## config.mk

```make
export PLATFORM = ihp-sg13g2
export DESIGN_NAME = uart_rx_fifo
export DESIGN_NICKNAME = d
export VERILOG_FILES = /design/src/rtl/uart_rx_fifo.sv
export SDC_FILE = /design/constraint.sdc
export NUM_CORES = 1
export LEC_CHECK = 0
export BUFFER_PORTS_ARGS = -buffer_cell sg13g2_buf_2
export CAP_MARGIN = 20
export CORE_AREA = 18 18 181 184
export DETAILED_ROUTE_END_ITERATION = 8
export DIE_AREA = 0 0 199 202
export GPL_ROUTABILITY_DRIVEN = 0
export PLACE_DENSITY = 0.54
export SLEW_MARGIN = 20
export SYNTH_ARGS = -nofsm -noshare
export SYNTH_HDL_FRONTEND = slang
export SYNTH_SLANG_ARGS = --single-unit
export TNS_END_PERCENT = 50
```

## constraint.sdc

```tcl
create_clock -name clk -period 4.05 [get_ports clk]
set_clock_uncertainty 0.05 [all_clocks]
set_input_delay 0.405 -clock clk [delete_from_list [all_inputs] [get_ports clk]]
set_output_delay 0.405 -clock clk [all_outputs]
set_load 0.05 [all_outputs]
```

## src/rtl/uart_rx_fifo.sv

```systemverilog
// uart_rx_fifo: oversampling UART receiver with configurable framing,
// majority-vote bit decisions and a show-ahead receive FIFO with sticky errors.
module uart_rx_fifo #(
    parameter int CLK_FREQ_HZ = 50000000,
    parameter int BAUDRATE    = 115200,
    parameter int OVERSAMPLE  = 16,
    parameter int N_DATA_BITS = 8,
    parameter int LSB_FIRST   = 0,
    parameter int PARITY_EN   = 0,
    parameter int PARITY_ODD  = 0,
    parameter int N_STOP_BITS = 1,
    parameter int FIFO_DEPTH  = 8
) (
    input  logic                          clk,
    input  logic                          rstn,
    input  logic                          uart_rx,
    input  logic                          rd_en,
    output logic [7:0]                    rd_data,
    output logic                          rd_valid,
    output logic [$clog2(FIFO_DEPTH):0]   fifo_count,
    output logic                          frame_err,
    output logic                          parity_err,
    output logic                          overrun_err,
    input  logic                          err_clr,
    output logic                          interrupt
);
    localparam int DIV  = (CLK_FREQ_HZ + BAUDRATE * OVERSAMPLE / 2) / (BAUDRATE * OVERSAMPLE);
    localparam int M    = OVERSAMPLE / 2;
    localparam int CW   = $clog2(DIV) > 0 ? $clog2(DIV) : 1;
    localparam int IW   = $clog2(OVERSAMPLE);
    localparam int AW   = $clog2(FIFO_DEPTH);
    localparam int CNTW = AW + 1;
    localparam int N    = N_DATA_BITS;

    typedef enum logic [2:0] {IDLE, START, DATA, PARITY, STOP} state_t;

    state_t          state_q;
    logic [1:0]      sync_q;
    logic [CW-1:0]   div_q;
    logic [IW-1:0]   idx_q;
    logic [1:0]      smp_q;
    logic [N-1:0]    sh_q;
    logic [N-1:0]    sh_d;
    logic [2:0]      bit_q;
    logic            stop_q;
    logic            perr_q;
    logic            ferr_q;
    logic            ferr_d;
    logic            rx_s;
    logic            tick;
    logic            dec;
    logic            b;
    logic            last_stop;
    logic            push;
    logic            fe_set;
    logic            pe_set;
    logic            ov_set;

    logic [7:0]      mem_q [FIFO_DEPTH];
    logic [AW-1:0]   wp_q;
    logic [AW-1:0]   rp_q;
    logic [CNTW-1:0] cnt_q;
    logic            frame_err_q;
    logic            parity_err_q;
    logic            overrun_err_q;
    logic            full;
    logic            pop;
    logic            wr;

    assign rx_s = sync_q[1];

    always_comb begin
        tick      = state_q != IDLE && div_q == CW'(DIV - 1);
        dec       = tick && idx_q == IW'(M + 1);
        b         = (smp_q[0] & smp_q[1]) | (rx_s & (smp_q[0] | smp_q[1]));
        sh_d      = LSB_FIRST != 0 ? {b, sh_q[N-1:1]} : {sh_q[N-2:0], b};
        ferr_d    = ferr_q | ~b;
        last_stop = state_q == STOP && dec && stop_q == 1'(N_STOP_BITS - 1);
        push      = last_stop & ~ferr_d & ~perr_q;
        fe_set    = last_stop & ferr_d;
        pe_set    = last_stop & ~ferr_d & perr_q;
        full      = cnt_q == CNTW'(FIFO_DEPTH);
        pop       = rd_en && cnt_q != '0;
        wr        = push && (!full || pop);
        ov_set    = push && full && !pop;
    end

    always_ff @(posedge clk or negedge rstn) begin
        if (!rstn) begin
            sync_q  <= 2'b11;
            state_q <= IDLE;
            div_q   <= '0;
            idx_q   <= '0;
            smp_q   <= '0;
            sh_q    <= '0;
            bit_q   <= '0;
            stop_q  <= 1'b0;
            perr_q  <= 1'b0;
            ferr_q  <= 1'b0;
        end else begin
            sync_q <= {sync_q[0], uart_rx};
            div_q  <= (state_q == IDLE || tick) ? '0 : div_q + 1'b1;
            if (state_q == IDLE)
                idx_q <= '0;
            else if (tick)
                idx_q <= idx_q == IW'(OVERSAMPLE - 1) ? '0 : idx_q + 1'b1;
            if (tick && idx_q == IW'(M - 1))
                smp_q[0] <= rx_s;
            if (tick && idx_q == IW'(M))
                smp_q[1] <= rx_s;
            if (state_q == IDLE && !rx_s) begin
                state_q <= START;
                stop_q  <= 1'b0;
                perr_q  <= 1'b0;
                ferr_q  <= 1'b0;
            end
            // Leaving STOP at the decision point keeps a back-to-back start edge visible.
            if (dec) begin
                case (state_q)
                    START: begin
                        state_q <= b ? IDLE : DATA;
                        bit_q   <= '0;
                    end
                    DATA: begin
                        sh_q  <= sh_d;
                        bit_q <= bit_q + 1'b1;
                        if (bit_q == 3'(N - 1))
                            state_q <= PARITY_EN != 0 ? PARITY : STOP;
                    end
                    PARITY: begin
                        perr_q  <= b != (^sh_q ^ (PARITY_ODD != 0));
                        state_q <= STOP;
                    end
                    STOP: begin
                        ferr_q <= ferr_d;
                        stop_q <= 1'b1;
                        if (last_stop)
                            state_q <= IDLE;
                    end
                    default: state_q <= IDLE;
                endcase
            end
        end
    end

    always_ff @(posedge clk) begin
        if (wr)
            mem_q[wp_q] <= 8'(sh_q);
    end

    always_ff @(posedge clk or negedge rstn) begin
        if (!rstn) begin
            wp_q          <= '0;
            rp_q          <= '0;
            cnt_q         <= '0;
            frame_err_q   <= 1'b0;
            parity_err_q  <= 1'b0;
            overrun_err_q <= 1'b0;
        end else begin
            wp_q          <= wp_q + AW'(wr);
            rp_q          <= rp_q + AW'(pop);
            cnt_q         <= cnt_q + CNTW'(wr) - CNTW'(pop);
            frame_err_q   <= fe_set | (frame_err_q & ~err_clr);
            parity_err_q  <= pe_set | (parity_err_q & ~err_clr);
            overrun_err_q <= ov_set | (overrun_err_q & ~err_clr);
        end
    end

    assign rd_valid    = cnt_q != '0;
    assign rd_data     = rd_valid ? mem_q[rp_q] : 8'd0;
    assign fifo_count  = cnt_q;
    assign frame_err   = frame_err_q;
    assign parity_err  = parity_err_q;
    assign overrun_err = overrun_err_q;
    assign interrupt   = rd_valid | frame_err_q | parity_err_q | overrun_err_q;
endmodule

```

Word level (Yosys, flattened, before mapping) --
Memory sizes are Yosys's and may differ from the RTL's. Cells that the tools add are included.
Cells by class: $add $sub $neg 7, equal/unequal tests 12, multiplexer cells 23, bitwise operators 23, reduce and logical (&&, ||, !) cells 24
Operators with widths (count):
- $eq 4x4->1 const B | 4
- $mux 3 | 4
- $mux 4 | 3
- $pmux 3 s4 | 1
- $logic_and 1x1->1 | 11
- $mux 1 | 11
- $and 1x1->1 | 9
- $or 1x1->1 | 9
- $mux 8 | 1
- $reduce_xor 8->1 | 1
- $add 3x1->3 | 2
- $eq 3x2->1 const B | 2
- $eq 3x3->1 const B | 2
- $pmux 3 s2 | 1
- $add 5x1->5 const B | 1
- $eq 5x5->1 const B | 1
- $mux 5 | 1
- $not 1->1 | 5
- $add 4x1->4 | 1
- $add 4x1->4 const B | 1
- $eq 4x3->1 const B | 1
- $reduce_and 2->1 | 2
- $reduce_bool 2->1 | 2
- $reduce_bool 4->1 | 1
- other kinds (9) | 12
Word-level totals: bits in registers 43, memory bits (writable) 64, bits of input ports 5, word-level logic and storage cells 107, memories kept 1
Memory list:
- mem_q | words 8, bits a word 8, read ports 1, clocked after Yosys merged registers in 0, write ports 1, RTL line 59 | logic [7:0] mem_q [FIFO_DEPTH];

Longest topological paths before layout --
Gate-level depths: netlist of run 1.
depth after elaboration 11, mapped depth 10, mapped depth without buffers 6

Least setup slack after synthesis of run 1 --
No wires, ideal clock.
path kind register to output, from reg rp_q[2], to out rd_data[6], arrival 1331 ps, data required time 3595 ps, setup slack 2264 ps, cell stages (with the launch flop) 6, path through dfrbpq_1 -> buf_2 -> buf_1 -> mux4_1 -> nand2b_1 -> a21oi_1
Between the ends: cells in the longest elaborated chain, start to end 2
Ends and longest elaborated chain:
- start, declared | RTL line 61 | logic [AW-1:0] rp_q;
- start signal, assigned | RTL line 161 | rp_q <= rp_q + AW'(pop);
- $mem_v2 8x8
- $mux 8 | RTL line 170 | assign rd_data = rd_valid ? mem_q[rp_q] : 8'd0;
- end, declared | RTL line 18 | output logic [7:0] rd_data,
No other way between the ends.

Final worst setup path of run 1 --
from reg div_q[1], to mem mem_q[1][5]
Between the ends: cells in the longest elaborated chain, start to end 10
Ends and longest elaborated chain:
- start, declared | RTL line 39 | logic [CW-1:0] div_q;
- start signal, assigned | RTL line 102 | div_q <= (state_q == IDLE || tick) ? '0 : div_q + 1'b1;
- $eq 5x5->1 | RTL line 73 | tick = state_q != IDLE && div_q == CW'(DIV - 1);
- $logic_and 1x1->1 | RTL line 73
- $logic_and 1x1->1 | RTL line 74 | dec = tick && idx_q == IW'(M + 1);
- $logic_and 1x1->1 (2 in series) | RTL line 78 | last_stop = state_q == STOP && dec && stop_q == 1'(N_STOP_BITS - 1);
- $and 1x1->1 (2 in series) | RTL line 79 | push = last_stop & ~ferr_d & ~perr_q;
- $logic_and 1x1->1 | RTL line 84 | wr = push && (!full || pop);
- $mux 1 | RTL line 147 | if (wr)
- $mux 1 (not written as such) | RTL line 148 | mem_q[wp_q] <= 8'(sh_q);
- end, declared | RTL line 59
No other way between the ends.

==> results of run 1 <==
-- registers in the layout, indices dropped and copies added, names as in the netlist, 2 cells and up --
| register | flops |
|---|---|
| sync_q | 2 |
| div_q | 5 |
| smp_q | 2 |
| idx_q | 4 |
| rp_q | 3 |
| fifo_count | 4 |
| sh_q | 8 |
| mem_q | 64 |
| wp_q | 3 |
| state_q | 3 |
| bit_q | 3 |
-- layout make-up --
cell class / count / area, um2
fill: 1577 / 15700
sequential: 107 / 5240
multi-input combinational: 273 / 3750
clock buffer: 17 / 749
tie: 64 / 464
timing repair buffer: 50 / 401
inverter: 16 / 87.1
clock inverter: 5 / 27.2
-- how the worst max path moves through the flow --
stage / startpoint / to
after floorplan: rp_q[2] / rd_data[6]
after detailed placement: div_q[1] / mem_q[1][7]
after global routing: div_q[1] / mem_q[1][7]
final: div_q[1] / mem_q[1][5]
after global placement: div_q[1] / mem_q[1][3]
after CTS: div_q[1] / mem_q[1][2]
-- per-stage QoR --
| stage | hold slack [ns] | instance area [um2] |
|---|---|---|
| 2_1_floorplan | 0.134 | 9900 |
| 5_1_grt | 0.146 | 10700 |
| 6_report | 0.145 | 10700 |
| 4_1_cts | 0.148 | 10700 |
| 3_5_place_dp | 0.140 | 9940 |
| 3_3_place_gp | 0.140 | 9940 |
-- layer usage --
layer | routed length, um | GRT usage [%]
Metal5 | 0 | 0
Metal2 | 8110 | 12.2
Metal4 | 69 | 0
Metal3 | 6610 | 8.54
-- kinds of logic (layout without fill, tap and decap cells) --
| kind of cell | after synthesis | count (layout) |
|---|---|---|
| AO/OA/AOI/OAI | 41 | 41 |
| XOR/XNOR | 22 | 22 |
| buffers and inverters | 57 | 88 |
| flip-flops | 107 | 107 |
| multiplexers | 85 | 85 |
| other | 1 | 64 |
| AND/OR/NAND/NOR | 125 | 125 |
-- power by group through the flow --
stage | clock, uW | sequential (uW) | combinational [uW]
finish | 896 | 1560 | 462
global route | 949 | 1570 | 491
CTS | 914 | 1560 | 468
detailed placement | 0 | 1580 | 466
global placement | 0 | 1580 | 465
floorplan | 0 | 1560 | 381
-- worst register-to-register path: stages (launching register included) --
cell	delay (ns)
dfrbpq_1	0.22
nand2_2	0.09
or4_1	0.29
or4_1	0.25
buf_1	0.15
nor4_1	1.08
mux2_1	0.35
-- synth_stat cells, drive strengths merged (2+ instances only) --
master  number  area [um2]
or3          2        25.4
and2         5        45.4
a22oi        2        21.7
or4          9         131
buf         41         361
nor2        20         152
nand2       24         178
a21o         2        25.4
or2          4        36.3
dfrbpq     107        5240
mux4        16         610
mux2        69        1250
nor3         3        27.2
nor2b        8        72.6
o21ai       20         181
inv         16        87.1
a21oi       15         136
nand3       11        99.8
nand2b      19         172
nand3b       5        63.5
nand4        6        65.3
a221oi       2        29.0
xnor2       15         218
xor2         7         102
nor4         7        76.2
==> results.json, run 1 <==
{
  "layout-drive-gt1-share_pct": 7.71,
  "final_cell_mix": "dfrbpq_1, mux2_1, tiehi",
  "reg2reg_depth": 6,
  "dieArea_um2": 40200,
  "grt_pass1_vias": 3551,
  "pwr-share-seq_pct": 53.5,
  "pre_cts_ws_ns": 1.48,
  "grt_max_degree": 17,
  "crit_arrival_ns": 2.72,
  "synthMuxAreaShare_pct": 19.7,
  "postCtsSetupBuffers": 0,
  "antenna_found_initial": 0,
  "report.final.slew_viol_count": 0,
  "htree_levels": 4,
  "clkSinkCount": 107,
  "place_hpwl_um": 11000,
  "dr.pass1.iters": 4,
  "reg2reg_to": "mem_q[1][5]",
  "stdcell_count": 532,
  "reg2reg_slack_ns": 1.45,
  "hold_viol_final": 0,
  "clk_latency_ns": 0.29,
  "wl_per_cell_um": 27.8,
  "violations": "max-fanout violations",
  "core_area_um2": 26400,
  "routed_wirelength_um": 14800,
  "area_growth_pct": 13.5,
  "die_x_um": 199,
  "synth-xor-area-share_pct": 3.38,
  "drv_fanout": 1,
  "clkTransAtPathRegs_ns": 0.03,
  "cts_resized": 0,
  "synth_compound_area_share_pct": 4.17,
  "placementRows": 43,
  "tns_ns": 0,
  "synth.distinct_cells": 33,
  "criticalPathCategory": "flip-flop to flip-flop",
  "critPathCaptureType": "flip-flop",
  "p_clk_share_pct": 30.7,
  "cts_buffer_depth": 2,
  "hold_buffers": 0,
  "path_buf_inv": 1,
  "seq_area_frac_synth_pct": 55.5,
  "required_ns": 4.17,
  "nets": 534,
  "synth-seq-cells": 107,
  "crit_family": "simple AND/OR/NAND/NOR gates",
  "leakagePower_uw": 1.04,
  "setup_ws_ns": 1.45,
  "synthSimpleGateAreaFrac_pct": 12.4,
  "outcome": "complete, but fails checks",
  "drc": 0,
  "placedCellCount": 510,
  "crit_path_max_fanout": 8,
  "hold_end": "sync_q[1]",
  "synthFlopType": "dfrbpq_1",
  "cp_cell_sequence": "nand2_2 -> or4_1 -> or4_1 -> buf_1 -> nor4_1 -> mux2_1",
  "grt_usage_pct": 5.09,
  "pwr-share-comb_pct": 15.8,
  "slowest_delay_ns": 1.08,
  "final_common_cell": "dfrbpq_1",
  "tritoncts": "built",
  "cpMaxStageDelayCell": "nor4_1",
  "syn-cell-area_um2": 9440,
  "switchingPower_uw": 567,
  "vias": 3211,
  "p_per_area_nw_per_um2": 273,
  "synthCells": 438,
  "ys_warn_count": 1,
  "vias_per_cell": 6.04,
  "io_buffers": 21,
  "p_sw_share_pct": 19.4,
  "ir_worst_vdd_mv": 2.32,
  "max_clock_freq_mhz": 384,
  "rsz0062_at_grt": "no",
  "relSlewSlack_pct": 45.7,
  "tightest_slew_ns": 1.36,
  "cts_buffers": 17,
  "cp.depth": 6,
  "die_y_um": 202,
  "finalSetupViolCount": 0,
  "initial_core_util_pct": 35.7,
  "drtIter0Drc": 137,
  "cts_root_buffer": "buf_8",
  "maxCapViolations": 0,
  "whs_path_depth": 0,
  "finish.utilization_pct": 40.5,
  "intPower_uw": 2350,
  "min_path_type": "flip-flop to flip-flop",
  "nWellTaps": 0,
  "r2r_start": "div_q[1]",
  "critPathLaunchType": "flip-flop",
  "post-route-period-util_pct": 64.3,
  "synth_comb_area_leader": "multiplexers",
  "synth.avg_cell_area_um2": 21.6,
  "antenna_cells": 0,
  "critPathMostFrequentCell": "or4_1",
  "grt_pass1_wl_um": 23400,
  "grt_overflow": 0,
  "period_needed_ns": 2.60,
  "ant_nets": 0,
  "min_from": "sync_q[0]",
  "total_power_uw": 2920,
  "pin_count": 22
}
Power figures use the tool's default switching activity.
==> inputs of run 2 (changes only) <==
ABC_AREA = 1   (was default)
CORE_AREA = 18 18 179 182   (was 18 18 181 184)
DIE_AREA = 0 0 197 200   (was 0 0 199 202)
PLACE_DENSITY = 0.56   (was 0.54)
clock period = 2.25 ns   (was 4.05 ns; I/O delays follow)
==> run 2 against run 1 <==
Global-route usage rose by 0.42 points. Largest cell class unchanged. The flow still finishes with violations (max-fanout violations). Die area decreased by 2.0%. Clock power increased by 80%.
==> results.json, run 2 <==
{
  "outcome": "complete, but fails checks",
  "violations": "max-fanout violations",
  "hold_viol_final": 0,
  "rsz0062_at_grt": "no",
  "criticalPathCategory": "flip-flop to output pin",
  "post-route-period-util_pct": 88.2,
  "nFillCells": 1614,
  "wl_metal2_um": 8920,
  "synthMuxAreaShare_pct": 1.58,
  "post-route-cell-area_um2": 10700,
  "maxCapViolations": 0,
  "placed_area_um2": 9950,
  "crit_family": "buffers and inverters",
  "place_hpwl_um": 11600,
  "area_growth_pct": 17.0,
  "synth-xor-area-share_pct": 3.00,
  "cts_root_buffer": "buf_8",
  "antenna_cells": 0,
  "tritoncts": "built",
  "drc": 0,
  "die_y_um": 200,
  "yosysMostFrequentCell": "o21ai_1",
  "drv_fanout": 1,
  "tightest_slew_ns": 0.267,
  "grt_max_degree": 17,
  "crit_path_max_fanout": 8,
  "path_buf_inv": 4,
  "synth_top_area_cell": "dfrbpq_1",
  "tns_ns": 0,
  "synth-seq-cells": 107,
  "synth_comb_area_leader": "compound AO/OA/AOI/OAI gates",
  "crit_arrival_ns": 1.71,
  "cpMaxStageDelayCell": "dfrbpq_1",
  "synthFlopType": "dfrbpq_1",
  "synth_commonest_cells": "o21ai_1, dfrbpq_1, nand2_1",
  "min_path_type": "input port to flip-flop",
  "clkSinkCount": 107,
  "wl_metal4_um": 295,
  "core_area_um2": 26100,
  "vias_per_cell": 5.60,
  "nWellTaps": 0,
  "critPathLaunchType": "flip-flop",
  "critPathMostFrequentCell": "o21ai_1",
  "ys_warn_count": 1,
  "grt_usage_pct": 5.51,
  "cts_buffer_depth": 2,
  "dr.pass1.iters": 4,
  "ys_top_cells_by_area": "dfrbpq_1, o21ai_1, nand2_1",
  "initial_core_util_pct": 35.3,
  "synth.top_cell.area_share_pct": 57.1,
  "nets": 695,
  "period_needed_ns": 1.98,
  "finalSetupViolCount": 0,
  "syn-cell-area_um2": 9190,
  "synth_compound_area_share_pct": 16.2,
  "final_cell_mix": "o21ai_1, dfrbpq_1, nand2_1",
  "final_common_cell": "o21ai_1",
  "dieArea_um2": 39400,
  "layout-drive-gt1-share_pct": 8.37,
  "cts_resized": 0,
  "pin_count": 22,
  "required_ns": 1.98,
  "cp_cell_sequence": "inv_1 -> buf_1 -> buf_1 -> o21ai_1 -> o21ai_1 -> o21ai_1 -> a21oi_1 -> buf_2",
  "grt_pass1_wl_um": 24800,
  "synthSimpleGateAreaFrac_pct": 15.8,
  "vias": 3883,
  "ant_nets": 0,
  "max_clock_freq_mhz": 504,
  "reg.largest.list": "mem_q (64), sh_q (8), div_q (5)",
  "total_power_uw": 5580,
  "slowest_delay_ns": 0.29,
  "synthCells": 562,
  "report.final.slew_viol_count": 0,
  "placementRows": 43,
  "routed_wirelength_um": 15300,
  "grt_pass1_vias": 3966,
  "io_buffers": 21,
  "leakagePower_uw": 1.01,
  "wl_per_cell_um": 22.0,
  "synth.avg_cell_area_um2": 16.3,
  "top_register": "mem_q",
  "drtIter0Drc": 151,
  "largest_reg_flops": 64,
  "clk_latency_ns": 0.30,
  "ir_worst_vdd_mv": 30.7,
  "antenna_found_initial": 0,
  "p_per_area_nw_per_um2": 519,
  "die_x_um": 197,
  "relSlewSlack_pct": 89.3,
  "grt_overflow": 0,
  "cts_buffers": 17,
  "critPathCaptureType": "output pin",
  "clkTransAtPathRegs_ns": 0.03,
  "synth.distinct_cells": 29,
  "htree_levels": 4,
  "seq_area_frac_synth_pct": 57.1,
  "wl_metal3_um": 6050
}
## run 2: cell types whose count changed after synthesis, sizes merged, moves of 5 or more
cell,delta
mux2,-61
nand3b,-5
a21oi,+19
a22oi,+8
inv,+48
nand2b,-8
nor2,+9
buf,-19
or4,-9
nand2,+82
o21ai,+97
nor3,+9
nor4,-7
mux4,-16
## run 2: metal layers
metal / GRT usage, % / vias to the layer above / share of wire, %
Metal4: 0.0689 / 0 / 1.9
Metal5: 0 / - / 0
Metal1: - / 2129 / -
Metal3: 8.36 / 47 / 40
Metal2: 14.4 / 1707 / 58
## run 2: path summary, 6_finish.rpt
check | startpoint | to | slack, ns | depth (start not counted)
max | rp_q[2] | rd_data[3] | 0.27 | 8
min | err_clr | parity_err | 0.02 | 2
max reg2reg | div_q[1] | mem_q[7][6] | 0.41 | 12
min reg2reg | sync_q[0] | sync_q[1] | 0.14 | 0
max in group asynchronous | rstn | fifo_count[0] | 1.41 | 4
min in group asynchronous | rstn | bit_q[0] | 0.08 | 1
## run 2: where the power goes
part / switching [uW] / total [uW] / internal [uW]
combinational: 783 / 1160 / 377
clock: 540 / 1610 / 1070
sequential: 74.0 / 2810 / 2730
total: 1400 / 5580 / 4180
## run 2: area by class of cell
type | instances | area, um2 | area share, %
clock buffers | 17 | 749 | 6.97
clock inverters | 5 | 27.2 | 0.253
inverters | 64 | 354 | 3.29
multi-input cells | 368 | 3360 | 31.3
flip-flops and latches | 107 | 5240 | 48.8
tie cells | 64 | 464 | 4.32
repair buffers | 68 | 550 | 5.12
## run 2: cells by family after synthesis
group | count (synthesis)
simple gates | 179
compound gates | 162
flops | 107
buf+inv | 86
xor+xnor | 19
mux | 8
other cells | 1
## run 2: what timing repair did
action / CTS / global route
endpoints found under the hold margin: 1 / 0
endpoints found under the setup margin: 0 / 0
setup buffers: 0 / 0
hold buffers: 1 / 0
## run 2: per-stage QoR
stage	hold WS [ns]	instances	util [%]	setup slack, ns
after global placement	0.136	670	38.2	0.480
after floorplan	0.134	625	-	0.723
after global routing	0.000897	693	41.2	0.108
after CTS	0.00478	693	41.2	0.229
after detailed placement	0.137	670	38.2	0.410
final	0.0248	693	41.2	0.266
==> inputs of run 3 (changes only) <==
CORE_AREA = 18 18 150 153   (was 18 18 179 182)
DIE_AREA = 0 0 168 171   (was 0 0 197 200)
PLACE_DENSITY = 0.78   (was 0.56)
==> run 3 against run 2 <==
Die area is 27% lower. Largest cell class unchanged. Routed wire length is 4.0% lower. Setup slack worse by 0.016 ns. Power is 11% lower. Largest power group unchanged. Sequential share of layout area is 1.5 points higher. The flow still finishes with violations (max-fanout violations).
==> results.json, run 3 (synthesized netlist as in run 2, its figures left out) <==
{
  "hold_end": "rp_q[0]",
  "wl_per_cell_um": 21.0,
  "r2r_start": "div_q[2]",
  "routed_wirelength_um": 14700,
  "nets": 699,
  "layout-drive-gt1-share_pct": 8.03,
  "die_x_um": 168,
  "tns_ns": 0,
  "grt_usage_pct": 7.38,
  "final_common_cell": "o21ai_1",
  "grt_max_degree": 17,
  "grt_pass1_wl_um": 24600,
  "stdcell_count": 697,
  "place_hpwl_um": 11400,
  "crit_path_max_fanout": 8,
  "grt_overflow": 0,
  "slowest_delay_ns": 0.27,
  "cp_cell_sequence": "buf_1 -> buf_1 -> buf_1 -> mux2_1 -> a22oi_1 -> a21oi_1 -> buf_2",
  "cpMaxStageDelayCell": "dfrbpq_1",
  "violations": "max-fanout violations",
  "rsz0062_at_grt": "no",
  "top_register": "mem_q",
  "postCtsSetupBuffers": 0,
  "pin_count": 22,
  "die_y_um": 171,
  "cts_buffer_depth": 2,
  "nFillCells": 924,
  "dieArea_um2": 28700,
  "min_from": "rd_en",
  "report.final.slew_viol_count": 0,
  "drv_fanout": 1,
  "max_clock_freq_mhz": 500,
  "clkSinkCount": 107,
  "antenna_cells": 0,
  "reg2reg_slack_ns": 0.37,
  "outcome": "complete, but fails checks",
  "cts_resized": 0,
  "criticalPathCategory": "flip-flop to output pin",
  "tritoncts": "built",
  "drtIter0Drc": 244,
  "whs_path_depth": 4,
  "initial_core_util_pct": 52.8,
  "hold_ws_ns": 0.0993,
  "hold_buffers": 2,
  "clk_latency_ns": 0.34,
  "min_path_type": "input port to flip-flop",
  "nWellTaps": 0,
  "io_buffers": 21,
  "htree_levels": 4,
  "area_growth_pct": 13.5,
  "p_per_area_nw_per_um2": 476,
  "post-route-period-util_pct": 88.9,
  "leakagePower_uw": 0.484,
  "critPathLaunch": "rp_q[2]",
  "critPathCaptureType": "output pin",
  "required_ns": 1.98,
  "drc": 0,
  "placementRows": 35,
  "critPathLaunchType": "flip-flop",
  "placed_area_um2": 9960,
  "relSlewSlack_pct": 90.1,
  "hold_viol_final": 0,
  "clkTransAtPathRegs_ns": 0.04,
  "vias_per_cell": 5.77,
  "vias": 4020,
  "cts_buffers": 17,
  "grt_pass1_vias": 4077,
  "dr.pass1.iters": 4,
  "final_cell_mix": "o21ai_1, dfrbpq_1, nand2_1",
  "reg.largest.list": "mem_q (64), sh_q (8), div_q (5)",
  "tightest_slew_ns": 0.249,
  "critPathMostFrequentCell": "buf_1",
  "core_area_um2": 17400,
  "largest_reg_flops": 64,
  "antenna_found_initial": 0,
  "period_needed_ns": 2.00,
  "maxCapViolations": 0,
  "ir_worst_vdd_mv": 9.96,
  "reg2reg_to": "mem_q[3][6]",
  "finalSetupViolCount": 0,
  "post-route-cell-area_um2": 10400,
  "cts_root_buffer": "buf_4",
  "placedCellCount": 672,
  "ant_nets": 0,
  "crit_arrival_ns": 1.73,
  "reg2reg_depth": 13
}
[run 3: cell types whose count changed in the layout (fill, tap and decap cells not counted), sizes merged]
cell         change
buf              +2
dlygate4sd3      +2
[run 3: per-layer routing]
| metal | vias to the layer above | track usage (%) | routed length (um) |
|---|---|---|---|
| Metal1 | 2141 | - | - |
| Metal2 | 1793 | 20.7 | 8520 |
| Metal3 | 86 | 10.2 | 5750 |
| Metal4 | 0 | 0.0325 | 386 |
| Metal5 | - | 0 | 0 |
[run 3: through the flow]
stage | total power [uW] | util [%] | setup slack [ns]
6_report | 4960 | 59.9 | 0.249
5_1_grt | 5180 | 59.9 | 0.0797
4_1_cts | 4990 | 59.8 | 0.213
3_5_place_dp | 4000 | 57.2 | 0.414
3_3_place_gp | 3960 | 57.2 | 0.550
2_1_floorplan | 3650 | - | 0.723
[run 3: worst max-delay path by stage]
| stage | slack [ns] | endpoint |
|---|---|---|
| 5_1_grt | 0.08 | rd_data[2] |
| 2_1_floorplan | 0.72 | rd_data[0] |
| 3_3_place_gp | 0.55 | mem_q[7][0] |
| 3_5_place_dp | 0.41 | mem_q[3][6] |
| 6_report | 0.25 | rd_data[2] |
| 4_1_cts | 0.21 | rd_data[2] |
[run 3: final cells by class]
| type | count | area (um2) | area share (%) |
|---|---|---|---|
| multi-input cells | 368 | 3360 | 32.2 |
| flip-flops and latches | 107 | 5240 | 50.3 |
| tie cells | 64 | 464 | 4.45 |
| clock buffers | 17 | 392 | 3.76 |
| inverters | 64 | 354 | 3.39 |
| clock inverters | 5 | 27.2 | 0.261 |
| repair buffers | 72 | 588 | 5.64 |
[run 3: report_power, final]
part	internal [uW]	total (uW)	switching [uW]
Sequential	2730	2800	69.6
Combinational	378	1180	802
Clock	544	988	444
[run 3: critical path: cells and delay by family (launching register included)]
| family | cells | cell delay [ns] |
|---|---|---|
| flops | 1 | 0.27 |
| mux | 1 | 0.21 |
| buf+inv | 4 | 0.70 |
| compound gates | 2 | 0.21 |
